This design was run with a modified .lib file in place of the original IHP SG13G2 PDK's. Gate delays, capacitances and power were changed (see the excerpt below), so these are not the results of the original IHP SG13G2. The PDK's .lef, .gds and wire RC files are unchanged.

### src/rtl/con_pkg.sv
// con_pkg: shared definitions for the CON run/start/step control.
//   diag_fn_e      : console diag control function codes carried on DS
//   RB_*           : DIAG_SEL readback select codes
package con_pkg;

    typedef enum logic [2:0] {
        FN_CLR_RUN     = 3'd0,
        FN_SET_RUN     = 3'd1,
        FN_CONTINUE    = 3'd2,
        FN_LOAD_STEP   = 3'd3,
        FN_IR_STROBE   = 3'd4,
        FN_DRAM_STROBE = 3'd5
    } diag_fn_e;

    localparam logic [2:0] RB_RUN0     = 3'd0;
    localparam logic [2:0] RB_RUN      = 3'd1;
    localparam logic [2:0] RB_START    = 3'd2;
    localparam logic [2:0] RB_INSTR_GO = 3'd3;
    localparam logic [2:0] RB_STEP_NZ  = 3'd4;
    localparam logic [2:0] RB_HALTED   = 3'd5;
    localparam logic [2:0] RB_STATE_LO = 3'd6;
    localparam logic [2:0] RB_STATE_HI = 3'd7;

endpackage

### src/rtl/con_sync_pipe.sv
// con_sync_pipe: DEPTH-stage flop chain with asynchronous active-high reset.
//   clk, rst : clock, async reset (clears every stage)
//   d        : pipeline input
//   q        : output, d delayed DEPTH edges
//   q_nxt    : value q takes at the next edge (lets the source see its own
//              change arriving at the output one cycle ahead)
module con_sync_pipe #(
    parameter int DEPTH = 3
) (
    input  logic clk,
    input  logic rst,
    input  logic d,
    output logic q,
    output logic q_nxt
);

    logic [DEPTH-1:0] pipe_q, pipe_d;

    always_comb begin
        pipe_d[0] = d;
        for (int i = 1; i < DEPTH; i++) pipe_d[i] = pipe_q[i-1];
    end

    always_ff @(posedge clk or posedge rst) begin
        if (rst) pipe_q <= '0;
        else     pipe_q <= pipe_d;
    end

    assign q     = pipe_q[DEPTH-1];
    assign q_nxt = pipe_d[DEPTH-1];

endmodule

### src/rtl/con_runctl.sv
// con_runctl: EBOX run/start/step control for the CON board.
// Decodes console diag control functions (DS when DIAG_CTL_FUNC_01x=1) into
// run/continue requests, delays them to RUN/START through SYNC_DEPTH-stage
// pipes, holds INSTR_GO and the microcode state flags, and offers a diag
// readback bit.
// Optional feature, macro CON_STEP_EN: instruction-step counter (LOAD_STEP,
// STEP_DONE, DIAG_SEL=4). Without it DS=011 is a no-op and STEP_DONE=0.
// Ports:
//   clk, RESET                 : clock, async active-high reset
//   DIAG_CTL_FUNC_01x, DS      : diag function strobe and select
//   STEP_DATA, NICOND          : step count load value, instruction boundary
//   GO_HOLD                    : INSTR_GO hold term
//   COND_EBOX_STATE, MAGIC     : state flag update enable and {set,hold} pairs
//   EBOX_HALTED                : halted flag
//   DIAG_READ, DIAG_SEL        : readback enable/select -> DIAG_Q
//   RUN, START, INSTR_GO       : run/start/continue outputs
//   IR_STROBE, DRAM_STROBE     : combinational strobe decodes
//   UCODE_STATE, STEP_DONE     : state flags, step expiry pulse
//   PI_DISABLE                 : ~RUN | EBOX_HALTED
module con_runctl
    import con_pkg::*;
#(
    parameter int SYNC_DEPTH = 3,
    parameter int NSTATE     = 4,
    parameter int STEP_W     = 8
) (
    input  logic                  clk,
    input  logic                  RESET,
    input  logic                  DIAG_CTL_FUNC_01x,
    input  logic [2:0]            DS,
    input  logic [STEP_W-1:0]     STEP_DATA,
    input  logic                  NICOND,
    input  logic                  GO_HOLD,
    input  logic                  COND_EBOX_STATE,
    input  logic [2*NSTATE-1:0]   MAGIC,
    input  logic                  EBOX_HALTED,
    input  logic                  DIAG_READ,
    input  logic [2:0]            DIAG_SEL,
    output logic                  RUN,
    output logic                  START,
    output logic                  INSTR_GO,
    output logic                  IR_STROBE,
    output logic                  DRAM_STROBE,
    output logic [NSTATE-1:0]     UCODE_STATE,
    output logic                  STEP_DONE,
    output logic                  PI_DISABLE,
    output logic                  DIAG_Q
);

    diag_fn_e fn_code;
    logic     fn_clr, fn_set, fn_cont;

    assign fn_code     = diag_fn_e'(DS);
    assign fn_clr      = DIAG_CTL_FUNC_01x && (fn_code == FN_CLR_RUN);
    assign fn_set      = DIAG_CTL_FUNC_01x && (fn_code == FN_SET_RUN);
    assign fn_cont     = DIAG_CTL_FUNC_01x && (fn_code == FN_CONTINUE);
    assign IR_STROBE   = DIAG_CTL_FUNC_01x && (fn_code == FN_IR_STROBE);
    assign DRAM_STROBE = DIAG_CTL_FUNC_01x && (fn_code == FN_DRAM_STROBE);

    logic              run0_q, run0_d;
    logic              start0_q, start0_d;
    logic              go_q, go_d;
    logic [NSTATE-1:0] flags_q, flags_d;
    logic              start_nxt, run_nxt_unused;
    logic              step_expire, cnt_nz;

`ifdef CON_STEP_EN
    logic              fn_load;
    logic [STEP_W-1:0] cnt_q, cnt_d;
    logic              step_done_q, step_done_d;

    assign fn_load = DIAG_CTL_FUNC_01x && (fn_code == FN_LOAD_STEP);

    // A load overrides a same-cycle decrement. Only the visible RUN (not
    // run0) qualifies NICOND, so boundaries in flight are not counted.
    always_comb begin
        cnt_d       = cnt_q;
        step_expire = 1'b0;
        if (fn_load) begin
            cnt_d = STEP_DATA;
        end else if ((cnt_q != '0) && RUN && NICOND) begin
            cnt_d       = cnt_q - STEP_W'(1);
            step_expire = (cnt_q == STEP_W'(1));
        end
        step_done_d = step_expire;
    end

    always_ff @(posedge clk or posedge RESET) begin
        if (RESET) begin
            cnt_q       <= '0;
            step_done_q <= 1'b0;
        end else begin
            cnt_q       <= cnt_d;
            step_done_q <= step_done_d;
        end
    end

    assign STEP_DONE = step_done_q;
    assign cnt_nz    = |cnt_q;
`else
    logic unused_step;
    assign unused_step = ^{STEP_DATA, NICOND};
    assign step_expire = 1'b0;
    assign STEP_DONE   = 1'b0;
    assign cnt_nz      = 1'b0;
`endif

    always_comb begin
        run0_d = run0_q;
        if (fn_set) run0_d = 1'b1;
        if (fn_clr || step_expire) run0_d = 1'b0;
        // start0 drops on the edge its value reaches START; a CONTINUE that
        // arrives while it is still set merges into the pending pulse.
        start0_d = start0_q ? !start_nxt : fn_cont;
        go_d     = fn_cont || (go_q && GO_HOLD);
        flags_d  = flags_q;
        if (COND_EBOX_STATE) begin
            for (int k = 0; k < NSTATE; k++)
                flags_d[k] = MAGIC[2*k] || (MAGIC[2*k+1] && flags_q[k]);
        end
    end

    always_ff @(posedge clk or posedge RESET) begin
        if (RESET) begin
            run0_q   <= 1'b0;
            start0_q <= 1'b0;
            go_q     <= 1'b0;
            flags_q  <= '0;
        end else begin
            run0_q   <= run0_d;
            start0_q <= start0_d;
            go_q     <= go_d;
            flags_q  <= flags_d;
        end
    end

    con_sync_pipe #(.DEPTH(SYNC_DEPTH)) u_run_pipe (
        .clk   (clk),
        .rst   (RESET),
        .d     (run0_q),
        .q     (RUN),
        .q_nxt (run_nxt_unused)
    );

    con_sync_pipe #(.DEPTH(SYNC_DEPTH)) u_start_pipe (
        .clk   (clk),
        .rst   (RESET),
        .d     (start0_q),
        .q     (START),
        .q_nxt (start_nxt)
    );

    assign INSTR_GO    = go_q;
    assign UCODE_STATE = flags_q;
    assign PI_DISABLE  = !RUN || EBOX_HALTED;

    logic diag_bit;
    always_comb begin
        diag_bit = 1'b0;
        case (DIAG_SEL)
            RB_RUN0:     diag_bit = run0_q;
            RB_RUN:      diag_bit = RUN;
            RB_START:    diag_bit = START;
            RB_INSTR_GO: diag_bit = go_q;
            RB_STEP_NZ:  diag_bit = cnt_nz;
            RB_HALTED:   diag_bit = EBOX_HALTED;
            RB_STATE_LO: diag_bit = flags_q[0];
            RB_STATE_HI: diag_bit = flags_q[NSTATE-1];
            default:     diag_bit = 1'b0;
        endcase
    end

    assign DIAG_Q = DIAG_READ && diag_bit;

endmodule

### config.mk
export PLATFORM = ihp-sg13g2
export DESIGN_NAME = con_runctl
export DESIGN_NICKNAME = d
export VERILOG_FILES = /design/src/rtl/con_pkg.sv /design/src/rtl/con_sync_pipe.sv /design/src/rtl/con_runctl.sv
export SDC_FILE = /design/constraint.sdc
export NUM_CORES = 1
export LEC_CHECK = 0
export CAP_MARGIN = 20
export CORE_AREA = 20 20 83 86
export DETAILED_ROUTE_END_ITERATION = 12
export DIE_AREA = 0 0 103 106
export DONT_BUFFER_PORTS = 1
export GPL_TIMING_DRIVEN = 0
export LIB_FILES = /design/modified/sg13g2_stdcell_typ_1p20V_25C.lib
export PLACE_DENSITY = 0.4
export SYNTH_ARGS = -nofsm -noshare
export SYNTH_HDL_FRONTEND = slang
export SYNTH_SLANG_ARGS = --single-unit
### constraint.sdc
create_clock -name clk -period 0.8 [get_ports clk]
set_input_delay 0.08 -clock clk [delete_from_list [all_inputs] [get_ports clk]]
set_output_delay 0.08 -clock clk [all_outputs]
set_load 0.005 [all_outputs]
### ihp-sg13g2_excerpts/config.mk
# Excerpt of ihp-sg13g2/config.mk
# The design's config.mk overrides what is set with ?=.
export DONT_USE_CELLS += \
sg13g2_lgcp_1 \
sg13g2_sighold \
sg13g2_slgcp_1 \
sg13g2_dfrbp_2
export IO_PLACER_V ?= Metal2
export IO_PLACER_H ?= Metal3
export CORE_MARGIN ?= 17.5
export PLACE_DENSITY ?= 0.65
export MIN_ROUTING_LAYER    ?= Metal2
export MAX_ROUTING_LAYER    ?= Metal5
### ihp-sg13g2_excerpts/tech.lef
# Excerpt of ihp-sg13g2/lef/sg13g2_tech.lef
LAYER Metal2
  TYPE ROUTING ;
  DIRECTION VERTICAL ;
  PITCH 0.48 ;
  WIDTH 0.20 ;
END Metal2
LAYER Metal3
  TYPE ROUTING ;
  DIRECTION HORIZONTAL ;
  PITCH 0.42 ;
  WIDTH 0.20 ;
END Metal3
LAYER Metal4
  TYPE ROUTING ;
  DIRECTION VERTICAL ;
  PITCH 0.48 ;
  WIDTH 0.20 ;
END Metal4
LAYER Metal5
  TYPE ROUTING ;
  DIRECTION HORIZONTAL ;
  PITCH 0.42 ;
  WIDTH 0.20 ;
END Metal5
# Excerpt of ihp-sg13g2/lef/sg13g2_stdcell.lef
SITE CoreSite
  CLASS CORE ;
  SIZE 0.48 BY 3.78 ;
END CoreSite
### ihp-sg13g2_excerpts/setRC.tcl
# Excerpt of ihp-sg13g2/setRC.tcl
# kohm/um and pF/um, for estimates until the routed wires are extracted.
set_layer_rc -layer Metal2 -resistance 2.53519E-03 -capacitance 1.69121E-04
set_layer_rc -layer Metal3 -resistance 1.54329E-03 -capacitance 1.82832E-04
set_layer_rc -layer Metal4 -resistance 6.31424E-04 -capacitance 1.66454E-04
set_layer_rc -layer Metal5 -resistance 6.84051E-04 -capacitance 8.57431E-05
set_wire_rc -signal -resistance 2.07259E-03 -capacitance 1.73072E-04
set_wire_rc -clock -resistance 2.48603E-03 -capacitance 1.44812E-04
### ihp-sg13g2_excerpts/modified/cells.lib
/* modified .lib (not the original values) */
/* Excerpt of the modified library that the flow read. It holds, for a selection of cell families,
   the type with the most instances after synthesis of the first run. It also covers part of the
   worst setup path after synthesis of the first run. Delay tables are given for some arcs of that
   path, cut to the rows and columns near its slews and loads. Of an arc's conditions, only those
   that set its delay on the path are kept. Further tables are examples, with their first few index
   points only. Other cells, attributes and tables are omitted. */
/* /design/modified/sg13g2_stdcell_typ_1p20V_25C.lib (modified) */
library (sg13g2_stdcell_typ_1p20V_25C) {
  delay_model : table_lookup;
  capacitive_load_unit (1,pf);
  leakage_power_unit : "1pW";
  time_unit : "1ns";
  voltage_unit : "1V";
  nom_voltage : 1.2;
  power_lut_template (POWER_7x7ds1) {
    variable_1 : input_transition_time;
    variable_2 : total_output_net_capacitance;
  }
  lu_table_template (TIMING_DELAY_7x7ds1) {
    variable_1 : input_net_transition;
    variable_2 : total_output_net_capacitance;
  }
  power_lut_template (passive_POWER_7x1ds1) {
    variable_1 : input_transition_time;
  }
  cell (sg13g2_a21oi_1) {
    area : 9.072;
    pin (Y) {
      direction : "output";
      function : "!((A1*A2)+B1)";
      max_capacitance : 0.3;
      timing () {
        related_pin : "B1";
        timing_sense : negative_unate;
        timing_type : combinational;
        when : "(A1 * !A2)";
        cell_fall (TIMING_DELAY_7x7ds1) {
          index_1 ("0.0966, 0.174, 0.3294");
          index_2 ("0.001, 0.0234");
          values ( \
            "0.0550606, 0.150654", \
            "0.069553, 0.193774", \
            "0.0882045, 0.258445" \
          );
        }
      }
    }
    pin (A1) {
      direction : "input";
      capacitance : 0.00253169;
    }
    pin (A2) {
      direction : "input";
      capacitance : 0.00256157;
    }
    pin (B1) {
      direction : "input";
      capacitance : 0.00241776;
    }
  }
  cell (sg13g2_a22oi_1) {
    area : 10.8486;
    cell_leakage_power : 168.027;
    pin (Y) {
      direction : "output";
      function : "!((A1*A2)+(B1*B2))";
      max_capacitance : 0.3;
      internal_power () {
        related_pin : "B2";
        rise_power (POWER_7x7ds1) {
          index_1 ("0.0186, 0.0966");
          index_2 ("0.001, 0.0234, 0.039");
          values ( \
            "0.00191554, 0.00209642, 0.00208769", \
            "0.00171952, 0.00192904, 0.00197376" \
          );
        }
      }
    }
    pin (A1) {
      direction : "input";
      capacitance : 0.00260703;
    }
    pin (A2) {
      direction : "input";
      capacitance : 0.00260038;
    }
    pin (B1) {
      direction : "input";
      capacitance : 0.00255181;
    }
    pin (B2) {
      direction : "input";
      capacitance : 0.00253293;
    }
  }
  cell (sg13g2_buf_1) {
    area : 7.2576;
    cell_leakage_power : 140.103;
    pin (X) {
      direction : "output";
      function : "A";
      max_capacitance : 0.3;
      timing () {
        related_pin : "A";
        timing_sense : positive_unate;
        timing_type : combinational;
        cell_rise (TIMING_DELAY_7x7ds1) {
          index_1 ("0.0186, 0.0966, 0.174");
          index_2 ("0.001, 0.0234");
          values ( \
            "0.0869766, 0.201801", \
            "0.145205, 0.261149", \
            "0.181629, 0.298863" \
          );
        }
      }
    }
    pin (A) {
      direction : "input";
      capacitance : 0.00226339;
    }
  }
  cell (sg13g2_dfrbpq_1) {
    area : 48.9888;
    cell_leakage_power : 515.621;
    pin (Q) {
      direction : "output";
      function : "IQ";
      max_capacitance : 0.3;
      timing () {
        related_pin : "CLK";
        timing_sense : non_unate;
        timing_type : rising_edge;
        cell_fall (TIMING_DELAY_7x7ds1) {
          index_1 ("0.0186, 0.0966, 0.174");
          index_2 ("0.001, 0.0234, 0.039");
          values ( \
            "0.199028, 0.269762, 0.314413", \
            "0.247543, 0.31844, 0.363268", \
            "0.280158, 0.351018, 0.395797" \
          );
        }
      }
    }
    pin (CLK) {
      direction : "input";
      capacitance : 0.00210496;
      internal_power () {
        rise_power (passive_POWER_7x1ds1) {
          index_1 ("0.0186, 0.0966, 0.174");
          values ( \
            "0.0118201, 0.0114067, 0.011435" \
          );
        }
      }
    }
    pin (D) {
      direction : "input";
      capacitance : 0.00107891;
    }
    pin (RESET_B) {
      direction : "input";
      capacitance : 0.00386586;
    }
    ff (IQ,IQN) {
      clear : "RESET_B'";
      clocked_on : "CLK";
      next_state : "D";
    }
  }
  cell (sg13g2_inv_1) {
    area : 5.4432;
    cell_leakage_power : 129.787;
    pin (Y) {
      direction : "output";
      function : "!(A)";
      max_capacitance : 0.3;
      timing () {
        related_pin : "A";
        timing_sense : negative_unate;
        timing_type : combinational;
        cell_rise (TIMING_DELAY_7x7ds1) {
          index_1 ("0.0186, 0.0966, 0.174");
          index_2 ("0.001, 0.0234, 0.039");
          values ( \
            "0.0263228, 0.108668, 0.164015", \
            "0.0509868, 0.163045, 0.220598", \
            "0.0633079, 0.206118, 0.270383" \
          );
        }
      }
    }
    pin (A) {
      direction : "input";
      capacitance : 0.00226529;
    }
  }
  cell (sg13g2_mux4_1) {
    area : 38.1024;
    cell_leakage_power : 981.097;
    pin (X) {
      direction : "output";
      function : "(A0*(!S0*!S1))+(A1*(S0*!S1))+(A2*(!S0*S1))+(A3*(S0*S1))";
      max_capacitance : 0.3;
      timing () {
        related_pin : "A3";
        timing_sense : positive_unate;
        timing_type : combinational;
        cell_fall (TIMING_DELAY_7x7ds1) {
          index_1 ("0.0186, 0.0966");
          index_2 ("0.001, 0.0234");
          values ( \
            "0.271201, 0.399094", \
            "0.31952, 0.447191" \
          );
        }
      }
    }
    pin (A0) {
      direction : "input";
      capacitance : 0.0027824;
    }
    pin (A1) {
      direction : "input";
      capacitance : 0.00275974;
    }
    pin (A2) {
      direction : "input";
      capacitance : 0.00278105;
    }
    pin (A3) {
      direction : "input";
      capacitance : 0.00284281;
    }
    pin (S0) {
      direction : "input";
      capacitance : 0.00824878;
    }
    pin (S1) {
      direction : "input";
      capacitance : 0.00501805;
    }
  }
  cell (sg13g2_nand2b_1) {
    area : 9.072;
    cell_leakage_power : 195.499;
    pin (Y) {
      direction : "output";
      function : "!(!A_N*B)";
      max_capacitance : 0.3;
      timing () {
        related_pin : "A_N";
        timing_sense : positive_unate;
        timing_type : combinational;
        cell_rise (TIMING_DELAY_7x7ds1) {
          index_1 ("0.0186, 0.0966, 0.174");
          index_2 ("0.001, 0.0234, 0.039");
          values ( \
            "0.0901155, 0.203384, 0.278675", \
            "0.147813, 0.262069, 0.337684", \
            "0.184202, 0.299503, 0.374998" \
          );
        }
      }
      internal_power () {
        related_pin : "B";
        rise_power (POWER_7x7ds1) {
          index_1 ("0.0186, 0.0966, 0.174");
          index_2 ("0.001, 0.0234");
          values ( \
            "0.00209819, 0.00225544", \
            "0.00194961, 0.00211998", \
            "0.00208353, 0.00205801" \
          );
        }
      }
    }
    pin (A_N) {
      direction : "input";
      capacitance : 0.00170406;
    }
    pin (B) {
      direction : "input";
      capacitance : 0.00229928;
    }
  }
  cell (sg13g2_nor2_1) {
    area : 7.2576;
    cell_leakage_power : 126.044;
    pin (Y) {
      direction : "output";
      function : "!(A+B)";
      max_capacitance : 0.3;
      timing () {
        related_pin : "A";
        timing_sense : negative_unate;
        timing_type : combinational;
        cell_rise (TIMING_DELAY_7x7ds1) {
          index_1 ("0.0186, 0.0966");
          index_2 ("0.001, 0.0234");
          values ( \
            "0.050757, 0.20923", \
            "0.0793888, 0.246888" \
          );
        }
      }
    }
    pin (A) {
      direction : "input";
      capacitance : 0.0026758;
    }
    pin (B) {
      direction : "input";
      capacitance : 0.00256877;
    }
  }
  cell (sg13g2_o21ai_1) {
    area : 9.072;
    cell_leakage_power : 243.149;
    pin (Y) {
      direction : "output";
      function : "!((A1+A2)*B1)";
      max_capacitance : 0.3;
      timing () {
        related_pin : "A2";
        timing_sense : negative_unate;
        timing_type : combinational;
        cell_rise (TIMING_DELAY_7x7ds1) {
          index_1 ("0.0186, 0.0966");
          index_2 ("0.001, 0.0234");
          values ( \
            "0.0924044, 0.341855", \
            "0.138878, 0.398147" \
          );
        }
      }
    }
    pin (A1) {
      direction : "input";
      capacitance : 0.0030344;
    }
    pin (A2) {
      direction : "input";
      capacitance : 0.00300654;
    }
    pin (B1) {
      direction : "input";
      capacitance : 0.00288867;
    }
  }
  cell (sg13g2_tielo) {
    area : 7.2576;
    cell_leakage_power : 64.2113;
    pin (L_LO) {
      direction : "output";
      function : "0";
    }
  }
}
# results with the modified .lib
After elaboration in Yosys (flattened, before gate mapping)
Index checks and enable logic that the tools add are counted. Widths: inputs -> output; s select.

Flip-flop bits (word level): 13. Input port bits: 30. Output and inout bits: 12. Word-level logic and storage cells: 43.

Equal/unequal tests: 11. Mux-type cells: 4. Reductions and logical operators: 22.

Operators by type and width (count): $eq 3x3->1 const B (6); $logic_and 1x1->1 (11); $eq 3x2->1 const B (3); $pmux 1 s8 (1); $eq 3x1->1 const B (2); $logic_not 3->1 (2); $logic_or 1x1->1 (6); $mux 1 (3); $logic_not 1->1 (2); $reduce_bool 2->1 (1).

Depth between registers and ports, before layout
Gate-level depths: netlist of the first run.

Depth after elaboration: 4. Depth in mapped cells: 3. Gate-level depth less buffers: 3.

Cells and area by module
From an unflattened synthesis of the first run, not the netlist that was laid out.

Cells, all modules: 51. Area, all modules: 1008.6 µm².

Modules (own cells, without submodules): con_runctl (instances 1, cells each 43, area an instance 700.2 µm², seq. area each 342.9 µm²); con_sync_pipe (instances 2, cells each 4, area an instance 154.2 µm², seq. area each 147.0 µm²).

Worst setup path before layout of the first run
Ideal clock, no wire load.

Path type: register -> output. Start: register flags_q[3], in the netlist UCODE_STATE[3]. End: output DIAG_Q. Arrival: 0.728 ns. Required time: 0.720 ns. Setup slack: -0.008 ns. Stages on the path, launching flop included: 4. Cells stage by stage: dfrbpq_1 -> mux4_1 -> o21ai_1 -> a21oi_1.

Word-level cells in the longest chain between the ends: 2.

Ends and longest elaborated chain: start, declared (line con_runctl.sv:63) `logic [NSTATE-1:0] flags_q, flags_d;`; start signal, assigned (line con_runctl.sv:133) `flags_q <= flags_d;`; $pmux 1 s8 (line con_runctl.sv:160) `case (DIAG_SEL)`; $logic_and 1x1->1 (line con_runctl.sv:173) `assign DIAG_Q = DIAG_READ && diag_bit;`; end, declared (line con_runctl.sv:47) `output logic DIAG_Q`.

No other way between the ends.

Final worst setup path of the first run
Start: register go_q, in the netlist INSTR_GO. End: output DIAG_Q.

Word-level cells in the longest chain between the ends: 2.

Ends and longest elaborated chain: start, declared (line con_runctl.sv:62) `logic go_q, go_d;`; start signal, assigned (line con_runctl.sv:132) `go_q <= go_d;`; $pmux 1 s8 (line con_runctl.sv:160); $logic_and 1x1->1 (line con_runctl.sv:173).

No other way between the ends.

The excerpt's cells in the synthesized netlist of the first run
Cells by type: dfrbpq_1 (count 13, area 636.9 µm²); inv_1 (count 8, area 43.5 µm²); nand2b_1 (count 6, area 54.4 µm²); a22oi_1 (count 5, area 54.2 µm²); nor2_1 (count 3, area 21.8 µm²); o21ai_1 (count 2, area 18.1 µm²); mux4_1 (count 1, area 38.1 µm²); a21oi_1 (count 1, area 9.1 µm²); buf_1 (count 1, area 7.3 µm²); tielo (count 1, area 7.3 µm²); types not in the excerpt (5) (count 8, area 87.1 µm²); all cells (count 49, area 977.8 µm²).

Worst setup path after synthesis of the first run, arc by arc
Ideal clock, no wire load.

Path type: register -> output. Clock arrival at the launching flip-flop: 0.0000 ns.

Arcs: dfrbpq_1 (arc CLK -> Q, transitions rise -> fall, input transition 0.0000 ns, output load 0.0103 pF, arc delay 0.2168 ns); mux4_1 (arc A3 -> X, transitions fall -> fall, input transition 0.0530 ns, output load 0.0028 pF, arc delay 0.3030 ns); o21ai_1 (arc A2 -> Y, transitions fall -> rise, input transition 0.0601 ns, output load 0.0025 pF, arc delay 0.1339 ns); a21oi_1 (arc B1 -> Y, transitions rise -> fall, input transition 0.1066 ns, output load 0.0050 pF, arc delay 0.0746 ns).

Arrival: 0.7284 ns. Required time: 0.7200 ns. Setup slack: -0.0084 ns.

# results with the modified .lib
==> results of run 1 <==
==> cells by family (layout without fill, tap and decap cells) <==
logic type,after synthesis,count (layout),share of synthesized area
DFF,13,13,0.6513
buffers and inverters,9,22,0.05196
and+or+nand+nor,15,15,0.1280
other,1,1,0.007423
muxes,3,3,0.07794
AOI/OAI and AO/OA,8,8,0.08331
==> flip-flops by register name, summed over array words and instances (netlist names) <==
name / cells
run0_q: 1
u_start_pipe.pipe_q: 3
UCODE_STATE: 4
start0_q: 1
u_run_pipe.pipe_q: 3
INSTR_GO: 1
==> worst max path at each step <==
stage                   start     end  slack, ps  cells past startpoint
6_report             INSTR_GO  DIAG_Q       -470                      3
5_1_grt              INSTR_GO  DIAG_Q       -570                      3
4_1_cts              INSTR_GO  DIAG_Q       -490                      3
3_5_place_dp         INSTR_GO  DIAG_Q       -150                      3
3_3_place_gp         INSTR_GO  DIAG_Q       -110                      3
2_1_floorplan  UCODE_STATE[3]  DIAG_Q         -8                      3
==> cells in the final DEF (no fill, tap or decap), drive strengths merged <==
cell,instances
dfrbpq,13
inv,8
buf,7
nand2b,6
dlygate4sd3,6
a22oi,5
nand2,4
nor2,3
o21ai,2
mux2,2
nor2b,1
nand4,1
mux4,1
a21oi,1
tielo,1
dlygate4sd2,1
==> critical path: stages, from the launching register on <==
cell and delay [ps]:
dfrbpq_2 310, mux4_1 330, o21ai_1 160, a21oi_1 100
==> area by class of cell <==
type / count / share of cell area
Multi-Input combinational cell: 26 / 0.2476
Clock buffer: 4 / 0.03016
Timing Repair Buffer: 9 / 0.1111
Inverter: 8 / 0.03810
Buffer: 1 / 0.006349
Sequential cell: 13 / 0.5603
Tie cell: 1 / 0.006349
==> Yosys cell counts, drive strengths merged, types with 2 or more instances <==
cell and count:
a22oi 5, dfrbpq 13, inv 8, mux2 2, nand2 4, nand2b 6
nor2 3, o21ai 2
==> layer usage <==
metal,vias to the layer above,routed length (um),share of wire,global-route usage
Metal3,0,1093,0.53,0.04707
Metal4,0,0,0,0
Metal5,-,0,0,0
Metal1,196,-,-,-
Metal2,160,972,0.47,0.06713
==> power by group <==
group / switching [mW] / total, mW / internal [mW]
clock: 0.109 / 0.161 / 0.0518
sequential: 0.0505 / 1.19 / 1.14
combinational: 0.0388 / 0.0907 / 0.0519
==> repair_timing <==
action,4_1_cts,5_1_grt
hold endpoints to repair,7,2
endpoints found under the setup margin,2,6
gates cloned,0,0
setup buffers,0,0
gates resized for setup,2,1
==> metrics, run 1 <==
VDD IR-drop max=0.006323 V; antenna violations before repair=0; GPL Wtd Cong=0.5654; WL final=2.065 mm; maximum clock rate=0.7845 GHz; DR vias=356; All-Layer GR Usage=0.02784; max-fanout violation count=0; Final nets=93; core region area=3774 um2; dpl hpwl=1.665 mm; hold_sp=DS[1]; WL per Instance=33.31 um; Post-DP Area=992.5 um2; Leak=189.2 nW; Final Instance Area=1143 um2; Crit Path Class=register to output pin; drt drc=0; DIE HEIGHT=106 um; post-synthesis register bit count=13; Syn-to-layout area delta=16.88%; non-filler cells, final=62; clock buffer count from CTS=3; hold endpoint=INSTR_GO; vias in the first global route=417; sequential-to-total area share from yosys stat=0.6513; Syn Std Cell Area=978.0 um2; Syn Nets=79; PD cells=1258 nW/um2; Synth top area share=0.6513; row count=16; pin count of the biggest net entering global routing=9; Core Util, Final=0.3029; clock root buffer=buf_2; RR Endpoint=start0_q; Worst Reg-to-Reg Cells=2; Detailed Routing Iterations Pass 1=3; cell count after synthesis=49; final cycle utilization of the critical path=1.593; Fillers=257; H-Tree Level Count=1; worst clock skew=0.05035 ps; register area=640.5 um2; Initial Util=0.2591; Yosys cell types=15; Worst R2R Start=u_start_pipe.pipe_q[1]; Hold Path Cell Cnt=2; CTS tree=done; Final Worst Setup Slack=-474.7 ps; Clock Latency Late Sink=300 ps; drt initial violations=11; slew margin rel.=0.8706; PortBufs=0; worst hold slack=-22.58 ps; TAP cells=0; failing checks=negative hold slack, negative setup slack; setup slack, reg-to-reg=130 ps; post-synth top area cell=dfrbpq_1; Worst EP required=720 ps; Antenna Nets Post-Route=0; ANT cells=0; RSZ-0062 raised after global routing=true; critical path peak fanout=3; post-place setup slack=-145.5 ps; CTS Hold Bufs=7; chip width=103 um; Max Cap Viol=0; area of the multi-input gates=283.0 um2; WP data arrival=1190 ps; vias per std cell=5.742; total power draw=1.438 mW; Overflow after GRT=0; actual slew at the worst max-slew pin=324.4 ps; Fin. Hold Viols=2; ranking of synthesized cells by area=dfrbpq_1 (65%), nand2b_1 (5.6%), a22oi_1 (5.5%); crit start category=register; status=complete, but fails checks; dpl cells=51; most used flip-flop cell after synthesis=dfrbpq_1; clock tree buffer depth=2; fin crit period=1275 ps; full die area=10,920 um2; Fin Setup TNS=-519.6 ps; Sink Count=13; Yosys Warn Count=1; Final Setup Violations=2; first-pass GRT wire length=3.009 mm; Final Max Slew Viols=0; mean post-synth cell area=19.96 um2; # IOs=42; kind of end point of the critical path=output pin; Worst-path clk slew=110 ps; share of layout cells above drive strength 1=0.09677; Hold/Removal Path Class=input pin to register
Power figures use the tool's default switching activity.
==> run 2, diff against run 1 <==
PLACE_DENSITY = 0.41   (was 0.4)
SYNTH_HIERARCHICAL = 1   (was not set)
# results with the modified .lib
==> run 2 against run 1 <==
The flow still finishes with violations (negative hold slack, negative setup slack). Clock skew increased by 5.8 ps. Synthesized area up 3.2%. Sequential share of layout area rose by 2.6 points. First-iteration DRC count is the same. Fmax grew 11%. Routed wire length shrank 6.7%. Worst hold slack lost 63 ps. Clock power about the same. Critical path type unchanged. Critical endpoint unchanged. Largest cell class unchanged. Largest power group unchanged.
==> metrics, run 2 <==
post-place setup slack=-60.11 ps (was -145.5 ps); DRT Metal2 WL=974 um (was 972 um); ranking of synthesized cells by area=dfrbpq_1 (63%), nand2b_1 (5.4%), a22oi_1 (5.4%) (was dfrbpq_1 (65%), nand2b_1 (5.6%), a22oi_1 (5.5%)); ANT cells=0 (unchanged); sequential-to-total area share from yosys stat=0.6314 (was 0.6513); number of flip-flops under the largest register name=4 (unchanged); vias in the first global route=392 (was 417); RSZ-0062 raised after global routing=true (unchanged); Final Setup Violations=2 (unchanged); Clock Latency Late Sink=300 ps (about the same); Fin Setup TNS=-373.8 ps (was -519.6 ps); CTS tree=done (unchanged); drt initial violations=11 (unchanged); core region area=3774 um2 (unchanged); WL per Instance=33.22 um (was 33.31 um); first-pass GRT wire length=2.908 mm (was 3.009 mm); fin crit period=1148 ps (was 1275 ps); clock root buffer=buf_2 (unchanged); DIE HEIGHT=106 um (unchanged); Detailed Routing Iterations Pass 1=3 (unchanged); actual slew at the worst max-slew pin=229.0 ps (was 324.4 ps); Worst-path clk slew=110 ps (about the same); most used flip-flop cell after synthesis=dfrbpq_1 (unchanged); wire length on Metal3=949 um (was 1.093 mm); pin count of the biggest net entering global routing=9 (unchanged); worst clock skew=5.897 ps (was 0.05035 ps); drt drc=0 (unchanged); Final Worst Setup Slack=-347.9 ps (was -474.7 ps); WL final=1.927 mm (was 2.065 mm); clock tree buffer depth=2 (unchanged); kind of end point of the critical path=output pin (unchanged); max-fanout violation count=0 (unchanged); Syn-to-layout area delta=9.173% (was 16.88%); top post-synthesis cells by count=dfrbpq_1 (13), inv_1 (7), nand2b_1 (6), a22oi_1 (5) (was dfrbpq_1 (13), inv_1 (8), nand2b_1 (6), a22oi_1 (5), nand2_1 (4)); DR vias=336 (was 356); All-Layer GR Usage=0.02688 (was 0.02784); WP data arrival=1070 ps (was 1190 ps); Sink Count=13 (unchanged); antenna violations before repair=0 (unchanged); full die area=10,920 um2 (unchanged); Yosys Warn Count=5 (was 1); Syn Nets=81 (was 79); Final Max Slew Viols=0 (unchanged); # IOs=42 (unchanged); GPL Wtd Cong=0.5671 (was 0.5654); Metal4 Wirelength=3 um (was 0 um); PortBufs=0 (unchanged); CTS Hold Bufs=3 (was 7); top layer reached by signal wires=Metal4 (was Metal3); share of layout cells above drive strength 1=0.2241 (was 0.09677); maximum clock rate=0.8711 GHz (was 0.7845 GHz); slew margin rel.=0.9087 (was 0.8706); Post-DP Area=1009 um2 (was 992.5 um2); critical path peak fanout=3 (unchanged); post-CTS setup buffer count=0 (unchanged); cell count after synthesis=51 (was 49); crit start category=register (unchanged); status=complete, but fails checks (unchanged); VDD IR-drop max=0.01670 V (was 0.006323 V); mean post-synth cell area=19.78 um2 (was 19.96 um2); PD cells=1302 nW/um2 (was 1258 nW/um2); post-synthesis register bit count=13 (unchanged); Crit Path Class=register to output pin (unchanged); post-synth top area cell=dfrbpq_1 (unchanged); vias per std cell=5.793 (was 5.742); Initial Util=0.2673 (was 0.2591); Fin. Hold Viols=5 (was 2); top-count cell post-synth=dfrbpq_1 (unchanged); Syn Std Cell Area=1009 um2 (was 978.0 um2); most frequent cells in the layout=dfrbpq_1 (8), inv_1 (7), nand2b_1 (6) (was dfrbpq_1 (11), inv_1 (8), nand2b_1 (6), dlygate4sd3_1 (6), a22oi_1 (5)); Max Cap Viol=0 (unchanged); final cycle utilization of the critical path=1.435 (was 1.593); Final Instance Area=1101 um2 (was 1143 um2); dpl hpwl=1.628 mm (was 1.665 mm); Overflow after GRT=0 (unchanged); Antenna Nets Post-Route=0 (unchanged); Worst EP required=720 ps (about the same); chip width=103 um (unchanged); commonest non-fill, non-tap cell in the layout=dfrbpq_1 (unchanged); worst hold slack=-85.37 ps (was -22.58 ps); H-Tree Level Count=1 (unchanged); Synth top area share=0.6314 (was 0.6513); Hold/Removal Path Class=input pin to register (unchanged); row count=16 (unchanged); failing checks=negative hold slack, negative setup slack (unchanged); TAP cells=0 (unchanged); Final nets=89 (was 93); clock buffer count from CTS=3 (unchanged); Yosys cell types=17 (was 15); Leak=190.0 nW (was 189.2 nW)
[run 2: cell type report]
| type | count | area [um2] |
|---|---|---|
| fill | 268 | 2673 |
| sequential | 13 | 645.9 |
| multi-input combinational | 26 | 297.6 |
| inverter | 10 | 59.88 |
| timing repair buffer | 3 | 48.99 |
| clock buffer | 4 | 34.47 |
| buffer | 1 | 7.258 |
| tie | 1 | 7.258 |
[run 2: path summary, 6_finish.rpt]
kind	start	slack, ps	cells past startpoint	end
min in group asynchronous	RESET	120	1	UCODE_STATE[3]
max in group asynchronous	RESET	90	2	u_run_pipe/pipe_q[0]
worst min register to register	u_start_pipe/pipe_q[0]	270	0	u_start_pipe/pipe_q[1]
worst max register to register	u_start_pipe/pipe_q[1]	120	2	start0_q
worst max-delay path	u_run_pipe/pipe_q[2]	-350	3	DIAG_Q
worst min-delay path	COND_EBOX_STATE	-90	2	UCODE_STATE[0]
[run 2: where the power goes]
part	total, mW	internal [mW]	switching (mW)
Combinational	0.0845	0.0490	0.0356
Sequential	1.19	1.14	0.0469
Clock	0.160	0.0519	0.108
[run 2: metrics by stage]
step	util	total power, mW	cells
2_1_floorplan	-	1.256	51
3_3_place_gp	0.2673	1.289	51
3_5_place_dp	0.2673	1.291	51
4_1_cts	0.2918	1.452	58
5_1_grt	0.2918	1.498	58
6_report	0.2918	1.434	58
[run 2: routing by layer]
metal,vias to the layer above,GRT usage
Metal3,2,0.04378
Metal1,189,-
Metal4,0,0
Metal2,145,0.06713
Metal5,-,0
[run 2: worst max-delay path, cell delays in order (launching register included)]
cell and delay [ps]:
dfrbpq_2 300, mux2_1 160, nand3b_1 150, a22oi_1 160
[run 2: cell families (layout without fill, tap and decap cells)]
| group | after synthesis | count (layout) | share of synthesized area |
|---|---|---|---|
| other | 1 | 1 | 0.007196 |
| flip-flops | 13 | 13 | 0.6314 |
| multiplexers | 3 | 3 | 0.07375 |
| AO/OA/AOI/OAI | 7 | 7 | 0.07177 |
| buffers and inverters | 11 | 18 | 0.06656 |
| AND/OR/NAND/NOR | 16 | 16 | 0.1493 |
[run 2: what timing repair did]
item                                   CTS  global route
resized for setup                        5             0
pin swaps                                2             1
endpoints found under the hold margin   12             5
setup endpoints to repair                2             2
==> run 3, diff against run 2 <==
CTS_BUF_LIST = sg13g2_buf_16   (was not set)
REMOVE_ABC_BUFFERS = 1   (was not set)
# results with the modified .lib
==> run 3 against run 2 <==
The run ends with negative setup slack unresolved. First-iteration DRC count shrank 27%. Register-to-register slack gained 40 ps. Clock power grew to 3.0 times the previous value. Die area is the same. Final cell count shrank 6.9%. Sequential share of layout area shrank 2.6 points. Worst hold slack gained 100 ps. Via count shrank 4.2%. Largest power group unchanged.
==> metrics, run 3 (synthesized netlist as in run 2, its figures left out) <==
status=complete, but fails checks (unchanged); failing checks=negative setup slack (was negative hold slack, negative setup slack); core region area=3774 um2 (unchanged); share of layout cells above drive strength 1=0.2407 (was 0.2241); H-Tree Level Count=1 (unchanged); Metal4 Use GR=0 (unchanged); Final Instance Area=1152 um2 (was 1101 um2); All-Layer GR Usage=0.02543 (was 0.02688); number of flip-flops under the largest register name=4 (unchanged); grt peak-use layer=Metal2 (unchanged); Final Setup Violations=1 (was 2); Leak=191.6 nW (was 190.0 nW); drt drc=0 (unchanged); max-fanout violation count=0 (unchanged); Sink Count=13 (unchanged); area of the multi-input gates=297.6 um2 (unchanged); WL per Instance=36.33 um (was 33.22 um); fin crit period=1027 ps (was 1148 ps); slew margin rel.=0.9003 (was 0.9087); DIE HEIGHT=106 um (unchanged); CP Cell Sequence=mux2_1 -> nand3b_1 -> a22oi_1 (unchanged); ANT cells=0 (unchanged); final cycle utilization of the critical path=1.284 (was 1.435); RSZ-0062 raised after global routing=true (unchanged); first-pass GRT wire length=2.743 mm (was 2.908 mm); Hold/Removal Path Class=input pin to register (unchanged); Final nets=85 (was 89); drt initial violations=8 (was 11); CTS Hold Bufs=0 (was 3); clock root buffer=buf_16 (was buf_2); WL final=1.962 mm (was 1.927 mm); clock tree buffer depth=2 (unchanged); DR vias=322 (was 336); TAP cells=0 (unchanged); Crit Path Class=register to output pin (unchanged); full die area=10,920 um2 (unchanged); chip width=103 um (unchanged); Post-DP Area=1002 um2 (was 1009 um2); CP Buf/Inv Count=0 (unchanged); Hold Path Cell Cnt=2 (unchanged); Fin. Hold Viols=0 (was 5); CP top delay family=flip-flops (unchanged); kind of end point of the critical path=output pin (unchanged); most frequent cells in the layout=dfrbpq_1 (8), inv_1 (8), nand2b_1 (6) (was dfrbpq_1 (8), inv_1 (7), nand2b_1 (6)); CP peak stage delay=260 ps (was 300 ps); Fin Setup TNS=-227.2 ps (was -373.8 ps); antenna violations before repair=0 (unchanged); PortBufs=0 (unchanged); GPL Wtd Cong=0.5659 (was 0.5671); Syn-to-layout area delta=14.21% (was 9.173%); clock buffer count from CTS=3 (unchanged); # IOs=42 (unchanged); crit start category=register (unchanged); WP data arrival=950 ps (was 1070 ps); vias per std cell=5.963 (was 5.793); Antenna Nets Post-Route=0 (unchanged); Max Cap Viol=0 (unchanged); Worst EP required=720 ps (about the same); worst clock skew=0.04961 ps (was 5.897 ps); pin count of the biggest net entering global routing=9 (unchanged); row count=16 (unchanged); maximum clock rate=0.9735 GHz (was 0.8711 GHz); vias in the first global route=363 (was 392); Worst Reg-to-Reg Cells=2 (unchanged); GR Util Metal3=0.03851 (was 0.04378); Overflow after GRT=0 (unchanged); Final Worst Setup Slack=-227.2 ps (was -347.9 ps); Metal2 Use GR=0.06759 (was 0.06713); WP depth=3 (unchanged); Core Util, Final=0.3053 (was 0.2918); actual slew at the worst max-slew pin=250.0 ps (was 229.0 ps); Worst-path clk slew=40 ps (was 110 ps); PD cells=1537 nW/um2 (was 1302 nW/um2); dpl hpwl=1.700 mm (was 1.628 mm); Clock Latency Late Sink=220 ps (was 300 ps); critical path peak fanout=3 (unchanged); Final Max Slew Viols=0 (unchanged); Fillers=256 (was 268); Initial Util=0.2673 (unchanged); CTS tree=done (unchanged); Crit-path slowest cell=dfrbpq_2 (unchanged); Detailed Routing Iterations Pass 1=2 (was 3); VDD IR-drop max=0.01029 V (was 0.01670 V); register area=645.9 um2 (unchanged)
[run 3: cell type report]
type                       instances  share of cell area
inverter                          10             0.05197
tie                                1            0.006299
sequential                        13              0.5606
clock buffer                       3              0.1181
multi-input combinational         26              0.2583
clock inverter                     1            0.004724
[run 3: metrics by stage]
stage	total power [mW]	setup WS (ps)	std cells	hold slack [ps]
detailed placement	1.292	-67.18	50	204.8
CTS	1.788	-277.9	54	11.27
finish	1.770	-227.2	54	14.47
floorplan	1.255	69.34	50	192.9
global route	1.832	-288.8	54	31.17
global placement	1.289	-43.75	50	205.4
[run 3: per-layer routing]
metal / wire length [um] / share of wire
Metal4: 0 / 0
Metal2: 1043 / 0.53
Metal5: 0 / 0
Metal3: 918 / 0.47
[run 3: final timing paths]
check                      slack (ps)                     end                    from
min in group asynchronous          30  u_start_pipe/pipe_q[0]                   RESET
hold reg to reg                   250    u_run_pipe/pipe_q[2]    u_run_pipe/pipe_q[1]
max in group asynchronous         550          UCODE_STATE[0]                   RESET
setup / recovery                 -230                  DIAG_Q    u_run_pipe/pipe_q[2]
setup reg to reg                  160                start0_q  u_start_pipe/pipe_q[1]
hold / removal                     10          UCODE_STATE[3]         COND_EBOX_STATE
[run 3: what timing repair did]
| item | CTS | global route |
|---|---|---|
| gates resized for setup | 3 | 2 |
| pin swaps | 2 | 1 |
| cloned | 0 | 0 |
| setup endpoints to repair | 1 | 1 |
| setup buffers | 0 | 0 |
[run 3: report_power, final]
part	switching [mW]	internal, mW	total [mW]
combinational	0.0317	0.0439	0.0756
sequential	0.0490	1.16	1.21
clock	0.163	0.324	0.487
total	0.243	1.53	1.77
